==> config.mk <==
export PLATFORM = asap7
export DESIGN_NAME = arm_reg_file_hs_flat
export DESIGN_NICKNAME = d
export VERILOG_FILES = /design/src/rtl/arm_reg_file_hs_pkg.sv /design/src/rtl/arm_reg_file_hs_if.sv /design/src/rtl/arm_reg_file_hs_toggle.sv /design/src/rtl/arm_reg_file_hs.sv /design/src/flat_wrapper.sv
export SDC_FILE = /design/constraint.sdc
export NUM_CORES = 2
export LEC_CHECK = 0
export BUFFER_PORTS_ARGS = -buffer_cell BUFx2_ASAP7_75t_R
export CORE_MARGIN = 1
export CORE_UTILIZATION = 58
export CORNER = TC
export CTS_CLUSTER_DIAMETER = 15
export DETAILED_ROUTE_END_ITERATION = 8
export HOLD_SLACK_MARGIN = 15.0
export PLACE_DENSITY = 0.77
export SYNTH_ARGS = -nofsm -noshare
export SYNTH_HDL_FRONTEND = slang
export SYNTH_SLANG_ARGS = --single-unit
==> constraint.sdc <==
# times in ps, capacitances in fF
create_clock -name clk -period 770 [get_ports clk]
set_input_delay 154 -clock clk [delete_from_list [all_inputs] [get_ports clk]]
set_output_delay 154 -clock clk [all_outputs]
set_load 2 [all_outputs]
==> src/rtl/arm_reg_file_hs_pkg.sv <==
// Shared types and constants for the ARM register file and its command channel.
package arm_reg_file_hs_pkg;

    localparam int unsigned DEF_DATA_W   = 32;
    localparam int unsigned DEF_NUM_REGS = 16;

    localparam logic RF_READ  = 1'b1;
    localparam logic RF_WRITE = 1'b0;

    typedef enum logic [1:0] {
        RF_IDLE = 2'd0,
        RF_EXEC = 2'd1,
        RF_DONE = 2'd2
    } rf_state_e;

endpackage

==> src/rtl/arm_reg_file_hs_if.sv <==
// Command channel and operand read ports of the ARM register file.
interface arm_reg_file_hs_if
    import arm_reg_file_hs_pkg::*;
#(
    parameter int unsigned DATA_W = DEF_DATA_W,
    parameter int unsigned ADDR_W = 4
);
    logic              cmd_req;
    logic              cmd_ack;
    logic              cmd_rw;
    logic [ADDR_W-1:0] cmd_addr;
    logic [DATA_W-1:0] cmd_wdata;
    logic [DATA_W-1:0] cmd_rdata;
    logic              cmd_err;
    logic [ADDR_W-1:0] raddr_a;
    logic [ADDR_W-1:0] raddr_b;
    logic [DATA_W-1:0] rdata_a;
    logic [DATA_W-1:0] rdata_b;

    modport master (
        output cmd_req, cmd_rw, cmd_addr, cmd_wdata, raddr_a, raddr_b,
        input  cmd_ack, cmd_rdata, cmd_err, rdata_a, rdata_b
    );

    modport slave (
        input  cmd_req, cmd_rw, cmd_addr, cmd_wdata, raddr_a, raddr_b,
        output cmd_ack, cmd_rdata, cmd_err, rdata_a, rdata_b
    );

endinterface

==> src/rtl/arm_reg_file_hs_toggle.sv <==
// hs_toggle_slave: toggle-handshake acknowledge flop, pending detect and
// sticky protocol-violation flag, shared by handshake-driven blocks.
module hs_toggle_slave (
    input  logic clk,
    input  logic rst,
    input  logic req,
    input  logic accept,
    input  logic busy,
    input  logic complete,
    output logic pending,
    output logic ack,
    output logic err
);
    logic req_lvl_q, req_lvl_d;
    logic ack_q, ack_d;
    logic err_q, err_d;

    assign pending = req ^ ack_q;
    assign ack     = ack_q;
    assign err     = err_q;

    // Any request movement while a command is in flight breaks the protocol.
    always_comb begin
        req_lvl_d = accept ? req : req_lvl_q;
        ack_d     = complete ? req_lvl_q : ack_q;
        err_d     = err_q | (busy & (req != req_lvl_q));
    end

    always_ff @(posedge clk) begin
        if (rst) begin
            req_lvl_q <= 1'b0;
            ack_q     <= 1'b0;
            err_q     <= 1'b0;
        end else begin
            req_lvl_q <= req_lvl_d;
            ack_q     <= ack_d;
            err_q     <= err_d;
        end
    end

endmodule

==> src/rtl/arm_reg_file_hs.sv <==
// ARM register file: toggle-handshake command channel plus two registered
// operand read ports. Define ARM_RF_BYPASS_EN to forward command writes to them.
module arm_reg_file_hs
    import arm_reg_file_hs_pkg::*;
#(
    parameter int unsigned DATA_W   = DEF_DATA_W,
    parameter int unsigned NUM_REGS = DEF_NUM_REGS,
    parameter int unsigned ADDR_W   = 4
)(
    input logic               clk,
    input logic               rst,
    arm_reg_file_hs_if.slave  bus
);
    rf_state_e         state_q, state_d;
    logic              rw_q, rw_d;
    logic [ADDR_W-1:0] addr_q, addr_d;
    logic [DATA_W-1:0] wdata_q, wdata_d;
    logic [DATA_W-1:0] cmd_rdata_q, cmd_rdata_d;
    logic [DATA_W-1:0] rdata_a_q, rdata_a_d;
    logic [DATA_W-1:0] rdata_b_q, rdata_b_d;
    logic [DATA_W-1:0] mem_q [NUM_REGS];
    logic [DATA_W-1:0] mem_d [NUM_REGS];

    logic pending, ack, err;
    logic wr_now;

    hs_toggle_slave u_hs (
        .clk      (clk),
        .rst      (rst),
        .req      (bus.cmd_req),
        .accept   ((state_q == RF_IDLE) && pending),
        .busy     (state_q != RF_IDLE),
        .complete (state_q == RF_DONE),
        .pending  (pending),
        .ack      (ack),
        .err      (err)
    );

    assign wr_now = (state_q == RF_EXEC) && (rw_q == RF_WRITE);

    always_comb begin
        state_d     = state_q;
        rw_d        = rw_q;
        addr_d      = addr_q;
        wdata_d     = wdata_q;
        cmd_rdata_d = cmd_rdata_q;
        mem_d       = mem_q;
        case (state_q)
            RF_IDLE: begin
                if (pending) begin
                    rw_d    = bus.cmd_rw;
                    addr_d  = bus.cmd_addr;
                    wdata_d = bus.cmd_wdata;
                    state_d = RF_EXEC;
                end
            end
            RF_EXEC: begin
                if (rw_q == RF_WRITE) mem_d[addr_q] = wdata_q;
                else                  cmd_rdata_d   = mem_q[addr_q];
                state_d = RF_DONE;
            end
            RF_DONE: state_d = RF_IDLE;
            default: state_d = RF_IDLE;
        endcase
    end

    // Operand ports read the pre-write array; bypass forwards the write in flight.
    always_comb begin
        rdata_a_d = mem_q[bus.raddr_a];
        rdata_b_d = mem_q[bus.raddr_b];
`ifdef ARM_RF_BYPASS_EN
        if (wr_now && (addr_q == bus.raddr_a)) rdata_a_d = wdata_q;
        if (wr_now && (addr_q == bus.raddr_b)) rdata_b_d = wdata_q;
`else
        if (wr_now && 1'b0) rdata_a_d = wdata_q;
`endif
    end

    always_ff @(posedge clk) begin
        if (rst) begin
            state_q     <= RF_IDLE;
            rw_q        <= RF_WRITE;
            addr_q      <= '0;
            wdata_q     <= '0;
            cmd_rdata_q <= '0;
            rdata_a_q   <= '0;
            rdata_b_q   <= '0;
            mem_q       <= '{default: '0};
        end else begin
            state_q     <= state_d;
            rw_q        <= rw_d;
            addr_q      <= addr_d;
            wdata_q     <= wdata_d;
            cmd_rdata_q <= cmd_rdata_d;
            rdata_a_q   <= rdata_a_d;
            rdata_b_q   <= rdata_b_d;
            mem_q       <= mem_d;
        end
    end

    assign bus.cmd_ack   = ack;
    assign bus.cmd_err   = err;
    assign bus.cmd_rdata = cmd_rdata_q;
    assign bus.rdata_a   = rdata_a_q;
    assign bus.rdata_b   = rdata_b_q;

endmodule
==> src/flat_wrapper.sv <==
// flat-port wrapper written by rule: the top's interface ports become plain ports
module arm_reg_file_hs_flat import arm_reg_file_hs_pkg::*;
#(
    parameter int unsigned DATA_W   = DEF_DATA_W,
    parameter int unsigned NUM_REGS = DEF_NUM_REGS,
    parameter int unsigned ADDR_W   = 4
)
  (clk, rst, bus_cmd_req, bus_cmd_rw, bus_cmd_addr, bus_cmd_wdata, bus_raddr_a, bus_raddr_b, bus_cmd_ack, bus_cmd_rdata, bus_cmd_err, bus_rdata_a, bus_rdata_b);
  arm_reg_file_hs_if #(.DATA_W(DATA_W), .ADDR_W(ADDR_W)) bus_i ();
  input logic clk;
  input logic rst;
  input wire logic [$bits(bus_i.cmd_req)-1:0] bus_cmd_req;
  input wire logic [$bits(bus_i.cmd_rw)-1:0] bus_cmd_rw;
  input wire logic [$bits(bus_i.cmd_addr)-1:0] bus_cmd_addr;
  input wire logic [$bits(bus_i.cmd_wdata)-1:0] bus_cmd_wdata;
  input wire logic [$bits(bus_i.raddr_a)-1:0] bus_raddr_a;
  input wire logic [$bits(bus_i.raddr_b)-1:0] bus_raddr_b;
  output wire logic [$bits(bus_i.cmd_ack)-1:0] bus_cmd_ack;
  output wire logic [$bits(bus_i.cmd_rdata)-1:0] bus_cmd_rdata;
  output wire logic [$bits(bus_i.cmd_err)-1:0] bus_cmd_err;
  output wire logic [$bits(bus_i.rdata_a)-1:0] bus_rdata_a;
  output wire logic [$bits(bus_i.rdata_b)-1:0] bus_rdata_b;
  assign bus_i.cmd_req = bus_cmd_req;
  assign bus_i.cmd_rw = bus_cmd_rw;
  assign bus_i.cmd_addr = bus_cmd_addr;
  assign bus_i.cmd_wdata = bus_cmd_wdata;
  assign bus_i.raddr_a = bus_raddr_a;
  assign bus_i.raddr_b = bus_raddr_b;
  assign bus_cmd_ack = bus_i.cmd_ack;
  assign bus_cmd_rdata = bus_i.cmd_rdata;
  assign bus_cmd_err = bus_i.cmd_err;
  assign bus_rdata_a = bus_i.rdata_a;
  assign bus_rdata_b = bus_i.rdata_b;
  arm_reg_file_hs #(.DATA_W(DATA_W), .NUM_REGS(NUM_REGS), .ADDR_W(ADDR_W)) u_core (.clk(clk), .rst(rst), .bus(bus_i));
endmodule
# --- After elaboration in Yosys (flattened, before gate mapping) ---
# Cells that the tools add are included.
totals:
  inputBits: 48
  elab_cells: 62
  register_bits: 650
  out_inout_bits: 98
op_classes:
  n_reduce_logical: 7
  order_cmp: 4
  mux: 14
  n_bitwise: 7
  eq_ne: 4
ops:
  columns: ["operator", "n"]
  rows:
  - ["$bwmux W512", 1]
  - ["$bmux W32 S4", 3]
  - ["$mux W32", 7]
  - ["$demux W32 S4", 1]
  - ["$ge A5 B5 Y1 const B", 3]
  - ["$not A4 Y5", 3]
  - ["$reduce_and A2 Y1", 3]
  - ["$lt A5 B1 Y1 const B", 1]
  - ["$pmux W2 S2", 1]
  - ["$eq A2 B1 Y1 const B", 1]
  - ["$eq A2 B2 Y1 const B", 1]
  - ["$logic_and A1 B1 Y1", 2]
  - ["$logic_not A2 Y1", 1]
  - ["$mux W2", 1]
  - ["$ne A2 B1 Y1 const B", 1]
  - ["$reduce_bool A2 Y1", 1]
  - ["$and A1 B1 Y1", 1]
  - ["$ne A1 B1 Y1", 1]
  - ["$not A1 Y1", 1]
  - ["$or A1 B1 Y1", 1]
  - ["$xor A1 B1 Y1", 1]

# --- Depth between registers and ports, before layout ---
depth:
  word_depth: 6
  depth_mapped: 9
  depth_no_buf: 5

# --- Cells and area by module ---
# From an unflattened synthesis, not the netlist that was laid out.
unflattened:
  cells_unflattened: 4981
  area_unflattened_um2: 582.223
modules_own_cells:
  columns: ["mod", "cells_each", "area_per_inst_um2", "instances", "seq_area_each_um2"]
  rows:
  - ["arm_reg_file_hs", 4966, 580.065, 1, 188.665]
  - ["hs_toggle_slave", 15, 2.158, 1, 0.875]

# --- Least setup slack after synthesis ---
# OpenSTA, ideal clock, no wires.
synth_timing:
  kind: "input to register"
  from: "input bus_raddr_b[0]"
  to: "register u_core.rdata_b_q[30], in the netlist u_core.bus.rdata_b[30]"
  path_buffers: 3
  slack_ps: 409.3
  stages: 7
  arrival_time_ps: 353.9
  setup_time_ps: 6.8
  required_ps: 763.2
  cell_sequence: "BUFx3 > BUFx3 > BUFx2 > NAND2x1 > OA211x2 > OR3x1 > AO33x2"
synth_via:
  elab_chain_len: 4
synth_lines:
  columns: ["item", "line_no", "text"]
  rows:
  - ["start: declaration", "flat_wrapper.sv:17", "input wire logic [$bits(bus_i.raddr_b)-1:0] bus_raddr_b;"]
  - ["$not A4 Y5 (implied by the code)", "arm_reg_file_hs.sv:70", "rdata_b_d = mem_q[bus.raddr_b];"]
  - ["$bmux W32 S4", "arm_reg_file_hs.sv:70", null]
  - ["$mux W32 (implied by the code) (2 in series)", "arm_reg_file_hs.sv:70", null]
  - ["end signal: assignment", "arm_reg_file_hs.sv:96", "rdata_b_q <= rdata_b_d;"]
  - ["end: declaration", "arm_reg_file_hs.sv:20", "logic [DATA_W-1:0] rdata_b_q, rdata_b_d;"]
# Every way passes these cells. The select of a mux whose other input is x is not followed.
# A chain may end at the register's enable or synchronous reset.

# --- Worst setup path in the final report ---
layout_timing:
  from: "register u_core.addr_q[0]"
  to: "register u_core.mem_q[504] (netlist bit)"
layout_via:
  elab_chain_len: 6
  word_cells_on_any_way: 7
  classes_between: "2 x order compare; 3 x mux; 1 x bitwise; 1 x reduce/logical"
layout_lines:
  columns: ["item", "line_no", "text"]
  rows:
  - ["start: declaration", "arm_reg_file_hs.sv:16", "logic [ADDR_W-1:0] addr_q, addr_d;"]
  - ["start signal: assignment", "arm_reg_file_hs.sv:92", "addr_q <= addr_d;"]
  - ["$not A4 Y5 (implied by the code) *", "arm_reg_file_hs.sv:58", "if (rw_q == RF_WRITE) mem_d[addr_q] = wdata_q;"]
  - ["$ge A5 B5 Y1 (implied by the code) / $lt A5 B1 Y1 (equally long branches)", "arm_reg_file_hs.sv:58", null]
  - ["$logic_and A1 B1 Y1 (implied by the code)", "arm_reg_file_hs.sv:58", null]
  - ["$mux W32 (implied by the code)", "arm_reg_file_hs.sv:58", null]
  - ["$demux W32 S4 *", "arm_reg_file_hs.sv:58", null]
  - ["$bwmux W512 *", "arm_reg_file_hs.sv:58", null]
  - ["end signal: assignment", "arm_reg_file_hs.sv:97", "mem_q <= mem_d;"]
  - ["end: declaration", "arm_reg_file_hs.sv:21", "logic [DATA_W-1:0] mem_q [NUM_REGS];"]
# Mark *: on every way between the ends. The rest lies on a longest branch, timed or not.

==> impl_metrics.env <==
export IMPL_grt_pass1_vias=40300
export IMPL_overflow=0
export IMPL_path_clk_slew_ps=18
export IMPL_critPathLaunchType="flip-flop"
export IMPL_fin_setup_tns_ps=0
export IMPL_ant_nets=0
export IMPL_min_period_ps=537
export IMPL_io_pins=146
export IMPL_synthAdderAreaFrac_pct=0
export IMPL_holdBufCountCts=0
export IMPL_cts_tree="done"
export IMPL_maxCapViolations=0
export IMPL_grt_m2_usage_pct=39.4
export IMPL_finalMaxSlewViolations=0
export IMPL_wl_mm=17.6
export IMPL_vias=48800
export IMPL_final_common_cell="OA211x2"
export IMPL_grt_pass1_wl_mm=24.9
export IMPL_m2_length_mm=5.19
export IMPL_dp_hpwl_mm=9.81
export IMPL_reg2regPathDepth=5
export IMPL_use_m3_pct=37.4
export IMPL_via_per_inst=9.70
export IMPL_core_um2=1000
export IMPL_min_path_type="flip-flop to flip-flop"
export IMPL_yosysUniqueCellTypes=28
export IMPL_wl_m3_mm=8.77
export IMPL_gp_congestion=0.595
export IMPL_fin_cells=5029
export IMPL_synth_compound_area_share_pct=33.6
export IMPL_path_common_cell="NAND2x1"
export IMPL_rows=117
export IMPL_synth_fp_nets=5041
export IMPL_critPathBufInv=1
export IMPL_leakage_nw=564
export IMPL_synthToLayoutAreaGrowth_pct=0.575
export IMPL_synthArstFlopShare_pct=0
export IMPL_min_delay_start="u_core.u_hs.err$_SDFF_PP0_"
export IMPL_whs_endpoint="u_core.u_hs.err$_SDFF_PP0_"
export IMPL_clkLatencyLatePin_ps=102
export IMPL_grt_use_total_pct=17.6
export IMPL_max_clock_freq_mhz=1860
export IMPL_worstSetupPathType="flip-flop to flip-flop"
export IMPL_cts_path_max_buffers=3
export IMPL_path_cells="NAND2x1, OR2x2, BUFx3, NAND2x1, OA211x2"
export IMPL_synth_area_per_cell_um2=0.117
export IMPL_critical_path_max_stage_delay_ps=121
export IMPL_crit_fanout=34
export IMPL_ys_seq_area_share_pct=32.5
export IMPL_die_area_mm2=0.00114
export IMPL_end_kind="flip-flop"
export IMPL_die_h_um=33.7
export IMPL_portBuffers=145
export IMPL_status="complete, no violations"
export IMPL_final_core_util_pct=58.7
export IMPL_grt_setup_unrepaired="false"
export IMPL_firstDrtPassIters=5
export IMPL_routedWlPerCell_um=3.49
export IMPL_clkPwrFrac_pct=35.0
export IMPL_cts_made_buffers=38
export IMPL_worst_pin_slew_ps=317
export IMPL_syn_inst=4993
export IMPL_synth_comb_area_leader="compound AO/OA/AOI/OAI gates"
export IMPL_startpoint="u_core.addr_q[0]$_SDFFE_PP0P_"
export IMPL_clockRootBuffer="BUFx8"
export IMPL_use_m4_pct=4.44
export IMPL_cp_data_arrival_time_ps=626
export IMPL_hold_viol=0
export IMPL_cts_repair_resized=0
export IMPL_finClkSkew_ps=11.3
export IMPL_h_tree_depth=2
export IMPL_p_per_area_mw_per_mm2=4030
export IMPL_slew_headroom_pct=1.06
export IMPL_ys_ff_latch=650
export IMPL_layout_nets=4757
export IMPL_clock_sinks=650
export IMPL_synth_top_cell_by_area="DFFHQNx1"
export IMPL_yosys_area_share_simple_pct=22.4
export IMPL_postCtsSetupBuffers=0
export IMPL_ir_drop_uv=2940
export IMPL_synth_area_leaders="DFFHQNx1, OA211x2, NAND2x1"
export IMPL_initial_core_util_pct=58.3
export IMPL_p_comb_share_pct=19.7
export IMPL_whs_ps=54.6
export IMPL_place_inst=4962
export IMPL_drc_errors=0
export IMPL_crit_slowest_cell="NAND2x1"
export IMPL_grt_max_degree=166
export IMPL_wl_m4_mm=3.01
export IMPL_rrSetupSlack_ps=233
export IMPL_synth_top_area_share_pct=32.5
export IMPL_ys_flop_type="DFFHQNx1"
export IMPL_cp_top_family="simple AND/OR/NAND/NOR gates"
export IMPL_setup_viol=0
export IMPL_r2r_start="u_core.addr_q[0]$_SDFFE_PP0P_"
export IMPL_drive_gt1_share_pct=37.1
export IMPL_place_ws_ps=262
export IMPL_seqPwrFrac_pct=45.3
export IMPL_worstPathRequired_ps=858
export IMPL_drtIter0Drc=1824
export IMPL_final_setup_worst_slack_ps=233
export IMPL_r2r_end="u_core.mem_q[504]$_SDFFE_PP0P_"
export IMPL_busiest_layer="M2"
export IMPL_synth_xor_area_share_pct=0.0550
export IMPL_ys_warnings_count=1
export IMPL_final_cell_mix="OA211x2, NAND2x1, DFFHQNx1"
export IMPL_p_sw_share_pct=28.7
export IMPL_intPower_w=0.00168
export IMPL_syn_area_um2=583
export IMPL_power_switching_w=0.000677
export IMPL_die_w_um=33.7
export IMPL_min_period_over_period_pct=69.8
export IMPL_n_antenna_cell=0
export IMPL_min_path_cells=1
-- cells in the mapped netlist (2+ instances only) --
master	count
AND2x2	14
AND3x1	4
AO21x1	302
AO32x1	21
AO33x2	43
AOI21x1	8
BUFx12f	3
BUFx2	474
BUFx3	65
BUFx4f	5
BUFx6f	9
DFFHQNx1	650
INVx1	550
NAND2x1	943
NAND2x2	3
NOR2x1	44
OA211x2	1282
OA21x2	98
OAI21x1	2
OR2x2	3
OR3x1	431
OR4x1	16
OR5x1	17
XOR2x2	2
-- state kept, by name, indices dropped and copies added (netlist names) --
| register | count |
|---|---|
| u_core.mem_q | 512 |
| u_core.addr_q | 4 |
| u_core.u_hs.err | 1 |
| u_core.u_hs.req_lvl_q | 1 |
| u_core.bus.rdata_b | 32 |
| u_core.wdata_q | 32 |
| u_core.bus.cmd_rdata | 32 |
| u_core.u_hs.ack | 1 |
| u_core.bus.rdata_a | 32 |
| u_core.rw_q | 1 |
| u_core.state_q | 2 |
-- cell families (layout without fill, tap and decap cells) --
logic type / Yosys count / after routing
compound gates: 1756 / 1756
simple gates: 1477 / 1477
xor+xnor: 2 / 2
flops: 650 / 650
buf+inv: 1108 / 851
-- metrics by stage --
stage / total power (W) / instance area (µm²)
final: 0.00236 / 587
after global routing: 0.00239 / 587
after global placement: 0.00155 / 569
after CTS: 0.00234 / 587
after detailed placement: 0.00155 / 569
after floorplan: 0.00149 / 583
-- final cells by class --
type / count / area (µm²)
fillers: 5300 / 413
multi-input cells: 3235 / 327
flip-flops and latches: 650 / 190
inverters: 552 / 24.3
repair buffers: 232 / 20.5
clock buffers: 62 / 16.5
well taps: 293 / 8.54
clock inverters: 5 / 0.510
-- power by group through the flow --
stage / combinational, W / sequential [W] / clock (W)
global placement: 0.000446 / 0.00110 / 0
detailed placement: 0.000449 / 0.00110 / 0
global route: 0.000474 / 0.00107 / 0.000850
floorplan: 0.000395 / 0.00109 / 0
finish: 0.000464 / 0.00107 / 0.000827
CTS: 0.000450 / 0.00107 / 0.000823
-- routing by layer --
layer	share of wire, %	up-vias
M3	50	5162
M2	30	26100
M4	17	473
M1	-	17100
M6	0.057	2
M7	0.10	-
M5	3.3	14
-- how the worst max path moves through the flow --
stage                                              to  slack [ps]  depth (start not counted)
global placement       u_core.mem_q[358]$_SDFFE_PP0P_         268                          5
CTS                    u_core.mem_q[501]$_SDFFE_PP0P_         263                          5
finish                 u_core.mem_q[504]$_SDFFE_PP0P_         233                          5
global route           u_core.mem_q[501]$_SDFFE_PP0P_         236                          5
detailed placement     u_core.mem_q[358]$_SDFFE_PP0P_         262                          5
floorplan           u_core.bus.rdata_b[30]$_SDFF_PP0_         409                          7
No activity file was read; power rests on OpenSTA's default activity.
